**config.mk**
```make
export PLATFORM = ihp-sg13g2
export DESIGN_NAME = line_drawer_flat
export DESIGN_NICKNAME = d
export VERILOG_FILES = /design/src/rtl/line_pkg.sv /design/src/rtl/line_drawer_if.sv /design/src/rtl/line_drawer_step.sv /design/src/rtl/line_drawer.sv /design/src/flat_wrapper.sv
export SDC_FILE = /design/constraint.sdc
export NUM_CORES = 1
export LEC_CHECK = 0
export BUFFER_PORTS_ARGS = -buffer_cell sg13g2_buf_1
export CORE_MARGIN = 20
export CORE_UTILIZATION = 50
export DETAILED_ROUTE_END_ITERATION = 6
export PLACE_DENSITY_LB_ADDON = 0.12
export SLEW_MARGIN = 20
export SYNTH_ARGS = -nofsm -noshare
export SYNTH_HDL_FRONTEND = slang
export SYNTH_SLANG_ARGS = --single-unit
```
**constraint.sdc**
```tcl
create_clock -name clk -period 3.87 [get_ports clk]
set_clock_uncertainty 0.2 [all_clocks]
set_input_delay 0.387 -clock clk [delete_from_list [all_inputs] [get_ports clk]]
set_output_delay 0.387 -clock clk [all_outputs]
set_load 0.05 [all_outputs]
```
**src/rtl/line_pkg.sv**
```systemverilog
// Shared types and width constants for the Bresenham line rasteriser.
// DW holds |dx| or -|dy|. EW holds err, which can reach dx+dy and their doubles' neighbourhood.
package line_pkg;

  localparam int COORD_W_DEF = 8;
  localparam int DW          = COORD_W_DEF + 1;
  localparam int EW          = COORD_W_DEF + 2;

  typedef enum logic {
    IDLE = 1'b0,
    PLOT = 1'b1
  } state_t;

endpackage

```
**src/rtl/line_drawer_if.sv**
```systemverilog
// Request/pixel bundle between a line client (master) and the line rasteriser (slave).
interface line_drawer_if
  import line_pkg::*;
#(
  parameter int COORD_W = COORD_W_DEF
);

  logic               start;
  logic               abort;
  logic [COORD_W-1:0] x0;
  logic [COORD_W-1:0] y0;
  logic [COORD_W-1:0] x1;
  logic [COORD_W-1:0] y1;
  logic               busy;
  logic               plot_valid;
  logic               plot_ready;
  logic [COORD_W-1:0] x;
  logic [COORD_W-1:0] y;
  logic               done;
  logic [COORD_W:0]   plot_count;

  modport master (
    output start, abort, x0, y0, x1, y1, plot_ready,
    input  busy, plot_valid, x, y, done, plot_count
  );

  modport slave (
    input  start, abort, x0, y0, x1, y1, plot_ready,
    output busy, plot_valid, x, y, done, plot_count
  );

endinterface

```
**src/rtl/line_drawer_step.sv**
```systemverilog
// One combinational Bresenham step: the next error term and pixel from the current ones.
// The x and y updates both use the incoming err, so a diagonal move happens in one step.
module line_step
  import line_pkg::*;
#(
  parameter int CW  = COORD_W_DEF,
  parameter int DXW = DW,
  parameter int EXW = EW
) (
  input  logic signed [EXW-1:0] err,
  input  logic signed [DXW-1:0] dx,
  input  logic signed [DXW-1:0] dy,
  input  logic        [CW-1:0]  x,
  input  logic        [CW-1:0]  y,
  input  logic                  sx_neg,
  input  logic                  sy_neg,
  output logic signed [EXW-1:0] err_next,
  output logic        [CW-1:0]  x_next,
  output logic        [CW-1:0]  y_next
);

  localparam logic [CW-1:0] ONE = 1;

  logic signed [EXW:0] e2;
  logic                step_x;
  logic                step_y;

  always_comb begin
    e2       = {err, 1'b0};
    step_x   = (e2 >= (EXW+1)'(dy));
    step_y   = (e2 <= (EXW+1)'(dx));
    err_next = err;
    x_next   = x;
    y_next   = y;
    if (step_x) begin
      err_next = err_next + EXW'(dy);
      x_next   = sx_neg ? (x - ONE) : (x + ONE);
    end
    if (step_y) begin
      err_next = err_next + EXW'(dx);
      y_next   = sy_neg ? (y - ONE) : (y + ONE);
    end
  end

endmodule

```
**src/rtl/line_drawer.sv**
```systemverilog
// Bresenham line rasteriser: latches two endpoints and emits one pixel per accepted
// valid/ready transfer, with abort, a fired-pixel counter and a one-cycle done pulse.
module line_drawer
  import line_pkg::*;
#(
  parameter int COORD_W = COORD_W_DEF
) (
  input logic         clk,
  input logic         reset,
  line_drawer_if.slave bus
);

  localparam int DXW = COORD_W + 1;
  localparam int EXW = COORD_W + 2;
  localparam logic [COORD_W:0] CNT_ONE = 1;

  state_t                    state_q, state_d;
  logic signed [DXW-1:0]     dx_q, dx_d, dy_q, dy_d;
  logic signed [EXW-1:0]     err_q, err_d, err_step;
  logic                      sx_neg_q, sx_neg_d, sy_neg_q, sy_neg_d;
  logic        [COORD_W-1:0] x_q, x_d, y_q, y_d;
  logic        [COORD_W-1:0] x1_q, x1_d, y1_q, y1_d;
  logic        [COORD_W-1:0] x_step, y_step, adx, ady;
  logic        [COORD_W:0]   count_q, count_d;
  logic                      done_q, done_d;
  logic                      fire;

  line_step #(
    .CW  (COORD_W),
    .DXW (DXW),
    .EXW (EXW)
  ) u_step (
    .err      (err_q),
    .dx       (dx_q),
    .dy       (dy_q),
    .x        (x_q),
    .y        (y_q),
    .sx_neg   (sx_neg_q),
    .sy_neg   (sy_neg_q),
    .err_next (err_step),
    .x_next   (x_step),
    .y_next   (y_step)
  );

  always_comb begin
    adx      = (bus.x0 < bus.x1) ? (bus.x1 - bus.x0) : (bus.x0 - bus.x1);
    ady      = (bus.y0 < bus.y1) ? (bus.y1 - bus.y0) : (bus.y0 - bus.y1);
    fire     = (state_q == PLOT) && bus.plot_ready;
    state_d  = state_q;
    dx_d     = dx_q;
    dy_d     = dy_q;
    err_d    = err_q;
    sx_neg_d = sx_neg_q;
    sy_neg_d = sy_neg_q;
    x_d      = x_q;
    y_d      = y_q;
    x1_d     = x1_q;
    y1_d     = y1_q;
    count_d  = count_q;
    done_d   = 1'b0;
    case (state_q)
      IDLE: begin
        if (bus.start && !bus.abort) begin
          state_d  = PLOT;
          dx_d     = $signed({1'b0, adx});
          dy_d     = -$signed({1'b0, ady});
          err_d    = EXW'(dx_d) + EXW'(dy_d);
          sx_neg_d = !(bus.x0 < bus.x1);
          sy_neg_d = !(bus.y0 < bus.y1);
          x_d      = bus.x0;
          y_d      = bus.y0;
          x1_d     = bus.x1;
          y1_d     = bus.y1;
          count_d  = '0;
        end
      end
      PLOT: begin
        if (fire) begin
          count_d = count_q + CNT_ONE;
        end
        // Abort takes priority even over the final fire, which suppresses done.
        if (bus.abort) begin
          state_d = IDLE;
        end else if (fire) begin
          if ((x_q == x1_q) && (y_q == y1_q)) begin
            state_d = IDLE;
            done_d  = 1'b1;
          end else begin
            err_d = err_step;
            x_d   = x_step;
            y_d   = y_step;
          end
        end
      end
      default: state_d = IDLE;
    endcase
  end

  always_ff @(posedge clk or posedge reset) begin
    if (reset) begin
      state_q  <= IDLE;
      dx_q     <= '0;
      dy_q     <= '0;
      err_q    <= '0;
      sx_neg_q <= 1'b0;
      sy_neg_q <= 1'b0;
      x_q      <= '0;
      y_q      <= '0;
      x1_q     <= '0;
      y1_q     <= '0;
      count_q  <= '0;
      done_q   <= 1'b0;
    end else begin
      state_q  <= state_d;
      dx_q     <= dx_d;
      dy_q     <= dy_d;
      err_q    <= err_d;
      sx_neg_q <= sx_neg_d;
      sy_neg_q <= sy_neg_d;
      x_q      <= x_d;
      y_q      <= y_d;
      x1_q     <= x1_d;
      y1_q     <= y1_d;
      count_q  <= count_d;
      done_q   <= done_d;
    end
  end

  assign bus.busy       = (state_q == PLOT);
  assign bus.plot_valid = (state_q == PLOT);
  assign bus.x          = x_q;
  assign bus.y          = y_q;
  assign bus.done       = done_q;
  assign bus.plot_count = count_q;

endmodule
```
**src/flat_wrapper.sv**
```systemverilog
// flat-port wrapper written by rule: the top's interface ports become plain ports
module line_drawer_flat import line_pkg::*;
#(
  parameter int COORD_W = COORD_W_DEF
)
  (clk, reset, bus_start, bus_abort, bus_x0, bus_y0, bus_x1, bus_y1, bus_plot_ready, bus_busy, bus_plot_valid, bus_x, bus_y, bus_done, bus_plot_count);
  line_drawer_if #(.COORD_W(COORD_W)) bus_i ();
  input logic clk;
  input logic reset;
  input wire logic [$bits(bus_i.start)-1:0] bus_start;
  input wire logic [$bits(bus_i.abort)-1:0] bus_abort;
  input wire logic [$bits(bus_i.x0)-1:0] bus_x0;
  input wire logic [$bits(bus_i.y0)-1:0] bus_y0;
  input wire logic [$bits(bus_i.x1)-1:0] bus_x1;
  input wire logic [$bits(bus_i.y1)-1:0] bus_y1;
  input wire logic [$bits(bus_i.plot_ready)-1:0] bus_plot_ready;
  output wire logic [$bits(bus_i.busy)-1:0] bus_busy;
  output wire logic [$bits(bus_i.plot_valid)-1:0] bus_plot_valid;
  output wire logic [$bits(bus_i.x)-1:0] bus_x;
  output wire logic [$bits(bus_i.y)-1:0] bus_y;
  output wire logic [$bits(bus_i.done)-1:0] bus_done;
  output wire logic [$bits(bus_i.plot_count)-1:0] bus_plot_count;
  assign bus_i.start = bus_start;
  assign bus_i.abort = bus_abort;
  assign bus_i.x0 = bus_x0;
  assign bus_i.y0 = bus_y0;
  assign bus_i.x1 = bus_x1;
  assign bus_i.y1 = bus_y1;
  assign bus_i.plot_ready = bus_plot_ready;
  assign bus_busy = bus_i.busy;
  assign bus_plot_valid = bus_i.plot_valid;
  assign bus_x = bus_i.x;
  assign bus_y = bus_i.y;
  assign bus_done = bus_i.done;
  assign bus_plot_count = bus_i.plot_count;
  line_drawer #(.COORD_W(COORD_W)) u_core (.clk(clk), .reset(reset), .bus(bus_i));
endmodule
```
==> results.json, run 1 <==
{
  "peakVddDrop_uv": 9641,
  "crit_arrival_ps": 3080,
  "violations": "fanout limit",
  "drc": 0,
  "fill_cells": 1459,
  "leakage_uw": 0.7594,
  "hold_end": "u_core.bus.done",
  "ctsHoldBuffers": 0,
  "overflow": 0,
  "die_x_um": 199.9,
  "max_slew_margin_pct": 82.12,
  "finalHoldViolations": 0,
  "setup_viol": 0,
  "powerDensity_mw_per_mm2": 330.8,
  "slowest_delay_ps": 270,
  "grt_pass1_wl_um": 42310,
  "route.detailed.wl_per_inst_um": 25.98,
  "clockBufferDepth": 2,
  "cts_tree": "built",
  "clock_sinks": 72,
  "synthDistinctLibCells": 39,
  "clock_latency_ps": 300,
  "mostFrequentLayoutCell": "buf_1",
  "cts_setup_buffers": 0,
  "startpoint_type": "flop",
  "syn-num-nets": 1025,
  "drive_gt1_share_pct": 3.362,
  "root_buffer": "buf_8",
  "hold_path.class": "in2reg",
  "run_status": "complete, but fails checks",
  "cts.reportedPaths.clkPinSlew_ps": 30,
  "cts_buffers": 17,
  "wl_metal2_um": 13970,
  "htree_levels": 4,
  "grt_max_degree": 17,
  "gp_congestion": 0.5040,
  "synth_flop_cell": "dfrbpq_1",
  "path_delay_family": "compound AO/OA/AOI/OAI gates",
  "final_net_count": 1072,
  "grt_pass1_vias": 6726,
  "critPathMaxFanout": 8,
  "dieArea_sq_mm": 0.03995,
  "critPathKind": "reg2reg",
  "postRouteAntennaNets": 0,
  "drt_first_pass_iters": 5,
  "ys_seq_area_share_pct": 27.60,
  "avgViaCountPerCell": 6.640,
  "crit_required_ps": 3820,
  "initial_core_util_pct": 51.74,
  "wl_metal4_um": 993,
  "antenna_found_initial": 0,
  "whs_path_depth": 2,
  "drt-initial-drc-count": 422,
  "r2r_start": "u_core.err_q[2]",
  "final_cell_mix": "116 x buf_1, 104 x o21ai_1, 88 x nand2_1",
  "fp.coreArea_sq_mm": 0.02470,
  "syn_area_sq_mm": 0.01278,
  "diodes": 0,
  "wirelength_um": 27050,
  "vias": 6912,
  "syn_inst": 988,
  "row_count": 41,
  "die_y_um": 199.9,
  "avgSynthCellArea_sq_um": 12.93,
  "dp_hpwl_um": 22000,
  "worst_setup_path_end_kind": "flop",
  "finalCriticalPeriod_ps": 3127,
  "dpl_worst_slack_ps": 541.6,
  "drv_fanout": 1,
  "crit_buf_inv": 1,
  "critPathMostFrequentCell": "a221oi_1",
  "yosys-top-cells-area": "dfrbpq_1 28%, xnor2_1 8.1%, o21ai_1 7.4%, nand2_1 5.0%, nor2_1 4.8%",
  "yosys_warnings": 1,
  "routed.top_layer": "Metal5",
  "finalWorstSetupSlack_ps": 743.4,
  "io_buffers": 64,
  "maxCapViolCount": 0,
  "hp-start": "bus_abort",
  "rrSetupSlack_ps": 740,
  "wl_metal3_um": 12060,
  "reg2reg_depth": 15,
  "drv_slew": 0,
  "finalSetupTns_ps": 0,
  "worst_pin_slew_ps": 448.4,
  "critical_path.cell_chain": "buf_1, nor2b_1, nor4_1, a21oi_1, a21o_1, nand2_1, a221oi_1, and2_1, a221oi_1, or4_1, a221oi_1, or3_1, a21oi_1, xnor2_1, a221oi_1",
  "yosysTopAreaCell": "dfrbpq_1",
  "finalCritPeriodShare_pct": 80.79,
  "rsz0062_at_grt": "no",
  "r2r-end": "u_core.err_q[7]",
  "synth_seq_cells": 72,
  "synth_top_area_share_pct": 27.60,
  "ios": 65,
  "cp_slowest_cell": "dfrbpq_1",
  "syn2layout_area_growth_pct": 5.608,
  "max_freq_ghz": 0.3198,
  "grt_usage_pct": 9.156,
  "nWellTaps": 0,
  "post_cts_resized": 0
}
[metal layers]
| metal | track usage [%] | up-vias |
|---|---|---|
| Metal1 | - | 3537 |
| Metal2 | 22.88 | 3201 |
| Metal3 | 14.64 | 172 |
| Metal4 | 0 | 2 |
| Metal5 | 0 | - |
[stage by stage]
step	cell area (sq um)	instances	power, uW	util [%]	hold slack [ps]
after CTS	13500	1041	4461	54.64	36.29
after global placement	12700	1016	3551	51.43	82.12
after detailed placement	12700	1016	3558	51.43	86.87
final	13500	1041	4465	54.64	64.13
after floorplan	12780	988	3163	-	70.40
after global routing	13500	1041	4740	54.64	44.45
[worst register-to-register path, delay by kind of cell, from the launching register on]
family                 cells  stage delay [ps]
buffers and inverters      1              190
flip-flops                 1              270
XOR/XNOR                   1              150
AND/OR/NAND/NOR            6              980
AO/OA/AOI/OAI              7             1200
[registers in the layout, summed over array words and instances (netlist names), 8 cells and up]
signal                 cells
u_core.bus.y               8
u_core.y1_q                8
u_core.err_q              10
u_core.x1_q                8
u_core.dx_q                8
u_core.dy_q                9
u_core.bus.plot_count      9
u_core.bus.x               8
[Yosys cell counts (11+ instances only)]
| library cell | n |
|---|---|
| or2_1 | 12 |
| mux2_1 | 25 |
| buf_1 | 61 |
| dfrbpq_1 | 72 |
| inv_1 | 51 |
| buf_2 | 11 |
| a22oi_1 | 14 |
| nor2b_1 | 25 |
| a221oi_1 | 35 |
| nand4_1 | 19 |
| nand3b_1 | 12 |
| a21o_1 | 24 |
| nor3_1 | 29 |
| a21oi_1 | 60 |
| o21ai_1 | 104 |
| nand2b_1 | 44 |
| xnor2_1 | 71 |
| nor2_1 | 85 |
| and2_1 | 17 |
| nand2_1 | 88 |
| nand3_1 | 44 |
| xor2_1 | 24 |
[worst max path at each step]
stage                          startpoint               to  slack [ps]  cells after the start
after floorplan                 bus_x1[1]  u_core.err_q[7]        1010                     18
after global placement          bus_y1[4]  u_core.err_q[7]         650                     15
after detailed placement        bus_y1[4]  u_core.err_q[7]         540                     15
after CTS                 u_core.err_q[2]  u_core.err_q[7]         810                     15
after global routing      u_core.err_q[2]  u_core.err_q[6]         560                     15
final                     u_core.err_q[2]  u_core.err_q[7]         740                     15
[where the power goes]
part           internal (uW)  switching (uW)  total, uW
clock network            624             258        882
registers               1310             187       1490
logic                    819            1270       2090
[cell type report]
type / count / area, sq um / share of cell area (%)
multi-input combinational: 777 / 8056 / 59.69
sequential: 72 / 3527 / 26.14
timing repair buffer: 116 / 841.9 / 6.238
clock buffer: 17 / 749.3 / 5.553
inverter: 51 / 277.6 / 2.057
clock inverter: 8 / 43.55 / 0.3227
[cells by family (layout without fill, tap and decap cells)]
kind of cell | Yosys count | count (layout) | synth area share, %
compound gates | 240 | 240 | 19.53
xor+xnor | 95 | 95 | 10.79
buf+inv | 139 | 192 | 9.357
flops | 72 | 72 | 27.60
mux | 26 | 26 | 3.706
simple gates | 416 | 416 | 29.01
No activity file was read; power rests on OpenSTA's default activity.
==> run 2: changes to the inputs <==
ABC_AREA = 1   (was default)
clock period = 3.01 ns   (was 3.87 ns; I/O delays follow)
==> run 2 against run 1 <==
Effect of this change: the run still ends with fanout limit unresolved; wire length down 14%; synthesized cell count down 4.7%; die area is 11% lower; cell area fell by 7.3%; worst setup slack worse by 580 ps; largest power group unchanged.
==> results.json, run 2 <==
{
  "slowest_delay_ps": 350,
  "drive_gt1_share_pct": 8.404,
  "critPathKind": "in2reg",
  "max_freq_ghz": 0.3518,
  "syn-num-nets": 979,
  "drc": 0,
  "fp.coreArea_sq_mm": 0.02130,
  "worst_pin_slew_ps": 451.8,
  "syn_inst": 942,
  "grt_pass1_vias": 6030,
  "clock_latency_ps": 300,
  "root_buffer": "buf_8",
  "finalInstanceArea_sq_mm": 0.01251,
  "cp_slowest_cell": "dlygate4sd3_1",
  "ios": 65,
  "synthDistinctLibCells": 31,
  "drt-initial-drc-count": 257,
  "setup_viol": 0,
  "critPathMostFrequentCell": "buf_1",
  "nWellTaps": 0,
  "hold_path.class": "in2reg",
  "startpoint_type": "primary input",
  "syn2layout_area_growth_pct": 13.41,
  "regMostFlops": "u_core.err_q",
  "syn_area_sq_mm": 0.01103,
  "finalWorstSetupSlack_ps": 167.5,
  "mostFrequentLayoutCell": "nand2_1",
  "gp_congestion": 0.5018,
  "antenna_found_initial": 0,
  "initial_core_util_pct": 51.77,
  "clock_sinks": 72,
  "crit_required_ps": 2980,
  "path_delay_family": "buffers and inverters",
  "powerDensity_mw_per_mm2": 425.8,
  "grt_pass1_wl_um": 36970,
  "postRouteAntennaNets": 0,
  "peakVddDrop_uv": 17440,
  "layout.cells.non_filler": 1059,
  "final_cell_mix": "180 x nand2_1, 142 x inv_1, 113 x buf_1",
  "diodes": 0,
  "dpl_worst_slack_ps": 212.7,
  "run_status": "complete, but fails checks",
  "crit_buf_inv": 12,
  "dp_hpwl_um": 18740,
  "die_y_um": 188.5,
  "synth.most_common_cell": "nand2_1",
  "violations": "fanout limit",
  "synth_seq_cells": 72,
  "max_slew_margin_pct": 81.98,
  "synth_common_cells": "182 x nand2_1, 134 x inv_1, 102 x nor2_1",
  "yosysTopAreaCell": "dfrbpq_1",
  "yosys_warnings": 1,
  "ys_seq_area_share_pct": 31.98,
  "row_count": 38,
  "overflow": 0,
  "route.detailed.wl_per_inst_um": 22.02,
  "cts.reportedPaths.clkPinSlew_ps": 30,
  "avgViaCountPerCell": 5.730,
  "largest_reg_flops": 10,
  "htree_levels": 4,
  "avgSynthCellArea_sq_um": 11.71,
  "placed_cells": 1013,
  "yosys-top-cells-area": "dfrbpq_1 32%, nand2_1 12%, o21ai_1 7.1%, nor2_1 6.7%, inv_1 6.6%",
  "dieArea_sq_mm": 0.03554,
  "leakage_uw": 0.6020,
  "clockBufferDepth": 2,
  "synth_flop_cell": "dfrbpq_1",
  "vias": 6068,
  "finalCriticalPeriod_ps": 2842,
  "worst_setup_path_end_kind": "flop",
  "grt_max_degree": 17,
  "place_area_sq_mm": 0.01146,
  "cts_tree": "built",
  "io_buffers": 64,
  "synth_top_area_share_pct": 31.98,
  "critPathMaxFanout": 8,
  "drv_fanout": 1,
  "die_x_um": 188.5,
  "fill_cells": 1265,
  "cts_buffers": 17,
  "drv_slew": 0,
  "drt_first_pass_iters": 4,
  "final_net_count": 1090,
  "grt_usage_pct": 8.935,
  "finalHoldViolations": 0,
  "finalCritPeriodShare_pct": 94.43,
  "crit_arrival_ps": 2810,
  "wirelength_um": 23320,
  "maxCapViolCount": 0
}
run 2: cell types whose count changed in the layout (fill, tap and decap cells not counted), sizes merged, moves of 12 or more:
| cell | before | now |
|---|---|---|
| a21o | 24 | 12 |
| a221oi | 35 | 6 |
| and2 | 17 | 5 |
| inv | 59 | 157 |
| mux2 | 26 | 3 |
| nand2 | 89 | 217 |
| nand2b | 46 | 14 |
| nor2 | 87 | 116 |
| nor2b | 28 | 13 |
| nor3 | 29 | 11 |
| o21ai | 104 | 86 |
| or2 | 14 | 0 |
| xnor2 | 71 | 40 |
run 2: cell type report:
| cell class | count | area, sq um | share of cell area [%] |
|---|---|---|---|
| Multi-Input combinational cell | 689 | 6343 | 50.71 |
| Clock inverter | 8 | 43.55 | 0.3481 |
| Clock buffer | 17 | 749.3 | 5.991 |
| Timing Repair Buffer | 124 | 999.7 | 7.992 |
| Sequential cell | 72 | 3527 | 28.20 |
| Inverter | 149 | 845.5 | 6.759 |
run 2: worst reg2reg max path, delay by kind of cell (launching register included):
kind                   cells  stage delay, ps
AND/OR/NAND/NOR           27            1900
flip-flops                 1             220
buffers and inverters      2             200
AO/OA/AOI/OAI              1              50
run 2: metrics by stage:
stage	util (%)	TNS (ps)	power, uW	hold slack [ps]
final	58.71	0	5326	23.85
after CTS	58.19	0	5305	0.1714
after detailed placement	53.78	0	4121	80.08
after global routing	58.71	-35.58	5689	10.04
after global placement	53.78	0	4103	70.01
after floorplan	-	0	3691	76.05
run 2: layer usage:
| layer | vias to the layer above | routed length [um] | GRT usage (%) |
|---|---|---|---|
| Metal5 | - | 10 | 0 |
| Metal4 | 2 | 571 | 0.03741 |
| Metal1 | 3275 | - | - |
| Metal2 | 2689 | 11770 | 21.42 |
| Metal3 | 102 | 10980 | 14.99 |
run 2: worst paths after layout:
kind	cells after the start	slack, ps	startpoint	to
worst min register to register	1	80	u_core.bus.plot_count[8]	u_core.bus.plot_count[8]
worst max-delay path	29	170	bus_y1[3]	u_core.err_q[2]
worst max register to register	30	360	u_core.err_q[0]	u_core.err_q[9]
min in group asynchronous	2	110	reset	u_core.dy_q[1]
worst min-delay path	3	20	bus_x1[7]	u_core.x1_q[7]
max in group asynchronous	5	1680	reset	u_core.bus.x[3]
run 2: where the power goes:
group          switching [uW]  internal, uW
clock network             349           802
registers                 219          1670
logic                    1430           854
run 2: logic make-up (layout without fill, tap and decap cells):
logic type	after synthesis	in the layout	share of synthesized area, %
AO/OA/AOI/OAI	197	197	17.25
XOR/XNOR	60	60	7.897
buffers and inverters	181	298	10.58
flip-flops	72	72	31.98
multiplexers	3	3	0.4935
AND/OR/NAND/NOR	429	429	31.80
run 2: repair_timing:
item,in CTS,in global routing
setup buffers,0,12
hold endpoints to repair,9,0
hold buffers,9,0
gates resized for setup,0,4
endpoints found under the setup margin,0,2
==> run 3: changes to the inputs <==
ABC_CLOCK_PERIOD_IN_PS = 3010   (was default)
SETUP_SLACK_MARGIN = 0.2   (was default)
==> run 3 against run 2 <==
Effect of this change: the run still ends with fanout limit unresolved; clock power is essentially flat; global-route usage is essentially flat; via count grew 1.4%; first-iteration DRC count up 5.4%; fmax increased by 4.8%; die area stayed put.
==> results.json, run 3 (synthesized netlist as in run 2, its figures left out) <==
{
  "finalHoldViolations": 0,
  "drv_slew": 0,
  "clock_sinks": 72,
  "drv_fanout": 1,
  "hp-start": "bus_y1[5]",
  "avgViaCountPerCell": 5.712,
  "grt_pass1_vias": 6023,
  "cp_slowest_cell": "dlygate4sd3_1",
  "path_delay_family": "simple AND/OR/NAND/NOR gates",
  "p_clk_share_pct": 21.3,
  "drc": 0,
  "syn2layout_area_growth_pct": 15.43,
  "overflow": 0,
  "maxCapViolCount": 0,
  "vias": 6152,
  "internal-power_uw": 3387,
  "die_y_um": 188.5,
  "drt-initial-drc-count": 271,
  "regMostFlops": "u_core.err_q",
  "hold_path.class": "in2reg",
  "run_status": "complete, but fails checks",
  "grt_pass1_wl_um": 36920,
  "postRouteAntennaNets": 0,
  "largest_reg_flops": 10,
  "clockBufferDepth": 2,
  "antenna_found_initial": 0,
  "p_comb_share_pct": 43.8,
  "dpl_worst_slack_ps": 212.7,
  "drive_gt1_share_pct": 10.86,
  "finalWorstSetupSlack_ps": 296.8,
  "critPathMaxFanout": 5,
  "place_area_sq_mm": 0.01146,
  "die_x_um": 188.5,
  "rrSetupSlack_ps": 470,
  "worst_pin_slew_ps": 442.0,
  "violations": "fanout limit",
  "p_switching_uw": 2027,
  "worst_setup_path_end_kind": "flop",
  "pwr-share-seq_pct": 35.0,
  "r2r_start": "u_core.dy_q[0]",
  "finalCritPeriodShare_pct": 90.14,
  "startpoint_type": "primary input",
  "dieArea_sq_mm": 0.03554,
  "critPathKind": "in2reg",
  "dp_hpwl_um": 18740,
  "max_freq_ghz": 0.3686,
  "setup_viol": 0,
  "crit_arrival_ps": 2680,
  "fp.coreArea_sq_mm": 0.02130,
  "fin_util_pct": 59.76,
  "final_cell_mix": "169 x nand2_1, 141 x inv_1, 128 x buf_1",
  "route.detailed.wl_per_inst_um": 21.94,
  "htree_levels": 4,
  "max_slew_margin_pct": 82.37,
  "leakage_uw": 0.5905,
  "root_buffer": "buf_8",
  "io_buffers": 64,
  "crit_required_ps": 2980,
  "powerDensity_mw_per_mm2": 425.4,
  "finalCriticalPeriod_ps": 2713,
  "slowest_delay_ps": 370,
  "cts.reportedPaths.clkPinSlew_ps": 30,
  "ios": 65,
  "mostFrequentLayoutCell": "nand2_1",
  "wirelength_um": 23630,
  "initial_core_util_pct": 51.77,
  "crit_buf_inv": 9,
  "grt_max_degree": 17,
  "peakVddDrop_uv": 17410,
  "sw_frac_of_total_pct": 37.44,
  "critPathMostFrequentCell": "nand2_2",
  "finalPower_uw": 5415,
  "cts_tree": "built",
  "nWellTaps": 0,
  "finalInstanceArea_sq_mm": 0.01273,
  "final_net_count": 1108,
  "gp_congestion": 0.5018,
  "row_count": 38,
  "drt_first_pass_iters": 4,
  "cts_buffers": 17,
  "diodes": 0,
  "grt_usage_pct": 8.924,
  "cp-startpoint": "bus_x1[2]",
  "finalSetupTns_ps": 0,
  "clock_latency_ps": 300,
  "rsz0062_at_grt": "no"
}
## run 3: final timing paths
check / endpoint / depth (start not counted)
max in group asynchronous: u_core.bus.x[3] / 5
max: u_core.err_q[2] / 28
min: u_core.y1_q[5] / 3
min in group asynchronous: u_core.err_q[0] / 2
max reg2reg: u_core.err_q[9] / 29
min reg2reg: u_core.bus.plot_count[8] / 1
## run 3: worst register-to-register path: cells and delay by family (launching register included)
kind | cells | stage delay, ps
AO/OA/AOI/OAI | 1 | 90
flip-flops | 1 | 200
AND/OR/NAND/NOR | 26 | 1810
buffers and inverters | 2 | 130
## run 3: timing repair
item / 4_1_cts / 5_1_grt
setup buffers: 0 / 30
endpoints found under the setup margin: 0 / 5
resized for setup: 0 / 32
endpoints found under the hold margin: 9 / 0
hold buffers: 9 / 0
## run 3: metal layers
metal / routed length, um / track usage [%]
Metal2: 11900 / 21.40
Metal3: 11020 / 14.97
Metal4: 699 / 0.03741
Metal5: 0 / 0
## run 3: cell type report
cell class / count / area [sq um]
Clock buffer: 17 / 749.3
Clock inverter: 8 / 43.55
Fill cell: 1253 / 8573
Inverter: 149 / 847.3
Multi-Input combinational cell: 689 / 6423
Sequential cell: 72 / 3533
Timing Repair Buffer: 142 / 1136
## run 3: metrics by stage
stage | hold slack [ps] | instances
4_1_cts | 0.1714 | 1047
6_report | 24.01 | 1077
3_5_place_dp | 80.08 | 1013
2_1_floorplan | 76.05 | 942
5_1_grt | 10.04 | 1077
3_3_place_gp | 70.01 | 1013
## run 3: power by group through the flow
| stage | Clock [uW] | Combinational, uW | Sequential, uW |
|---|---|---|---|
| after floorplan | 0 | 1680 | 2010 |
| after global placement | 0 | 2200 | 1900 |
| after detailed placement | 0 | 2220 | 1900 |
| after CTS | 1170 | 2250 | 1890 |
| after global routing | 1210 | 2640 | 1930 |
| final | 1150 | 2370 | 1890 |
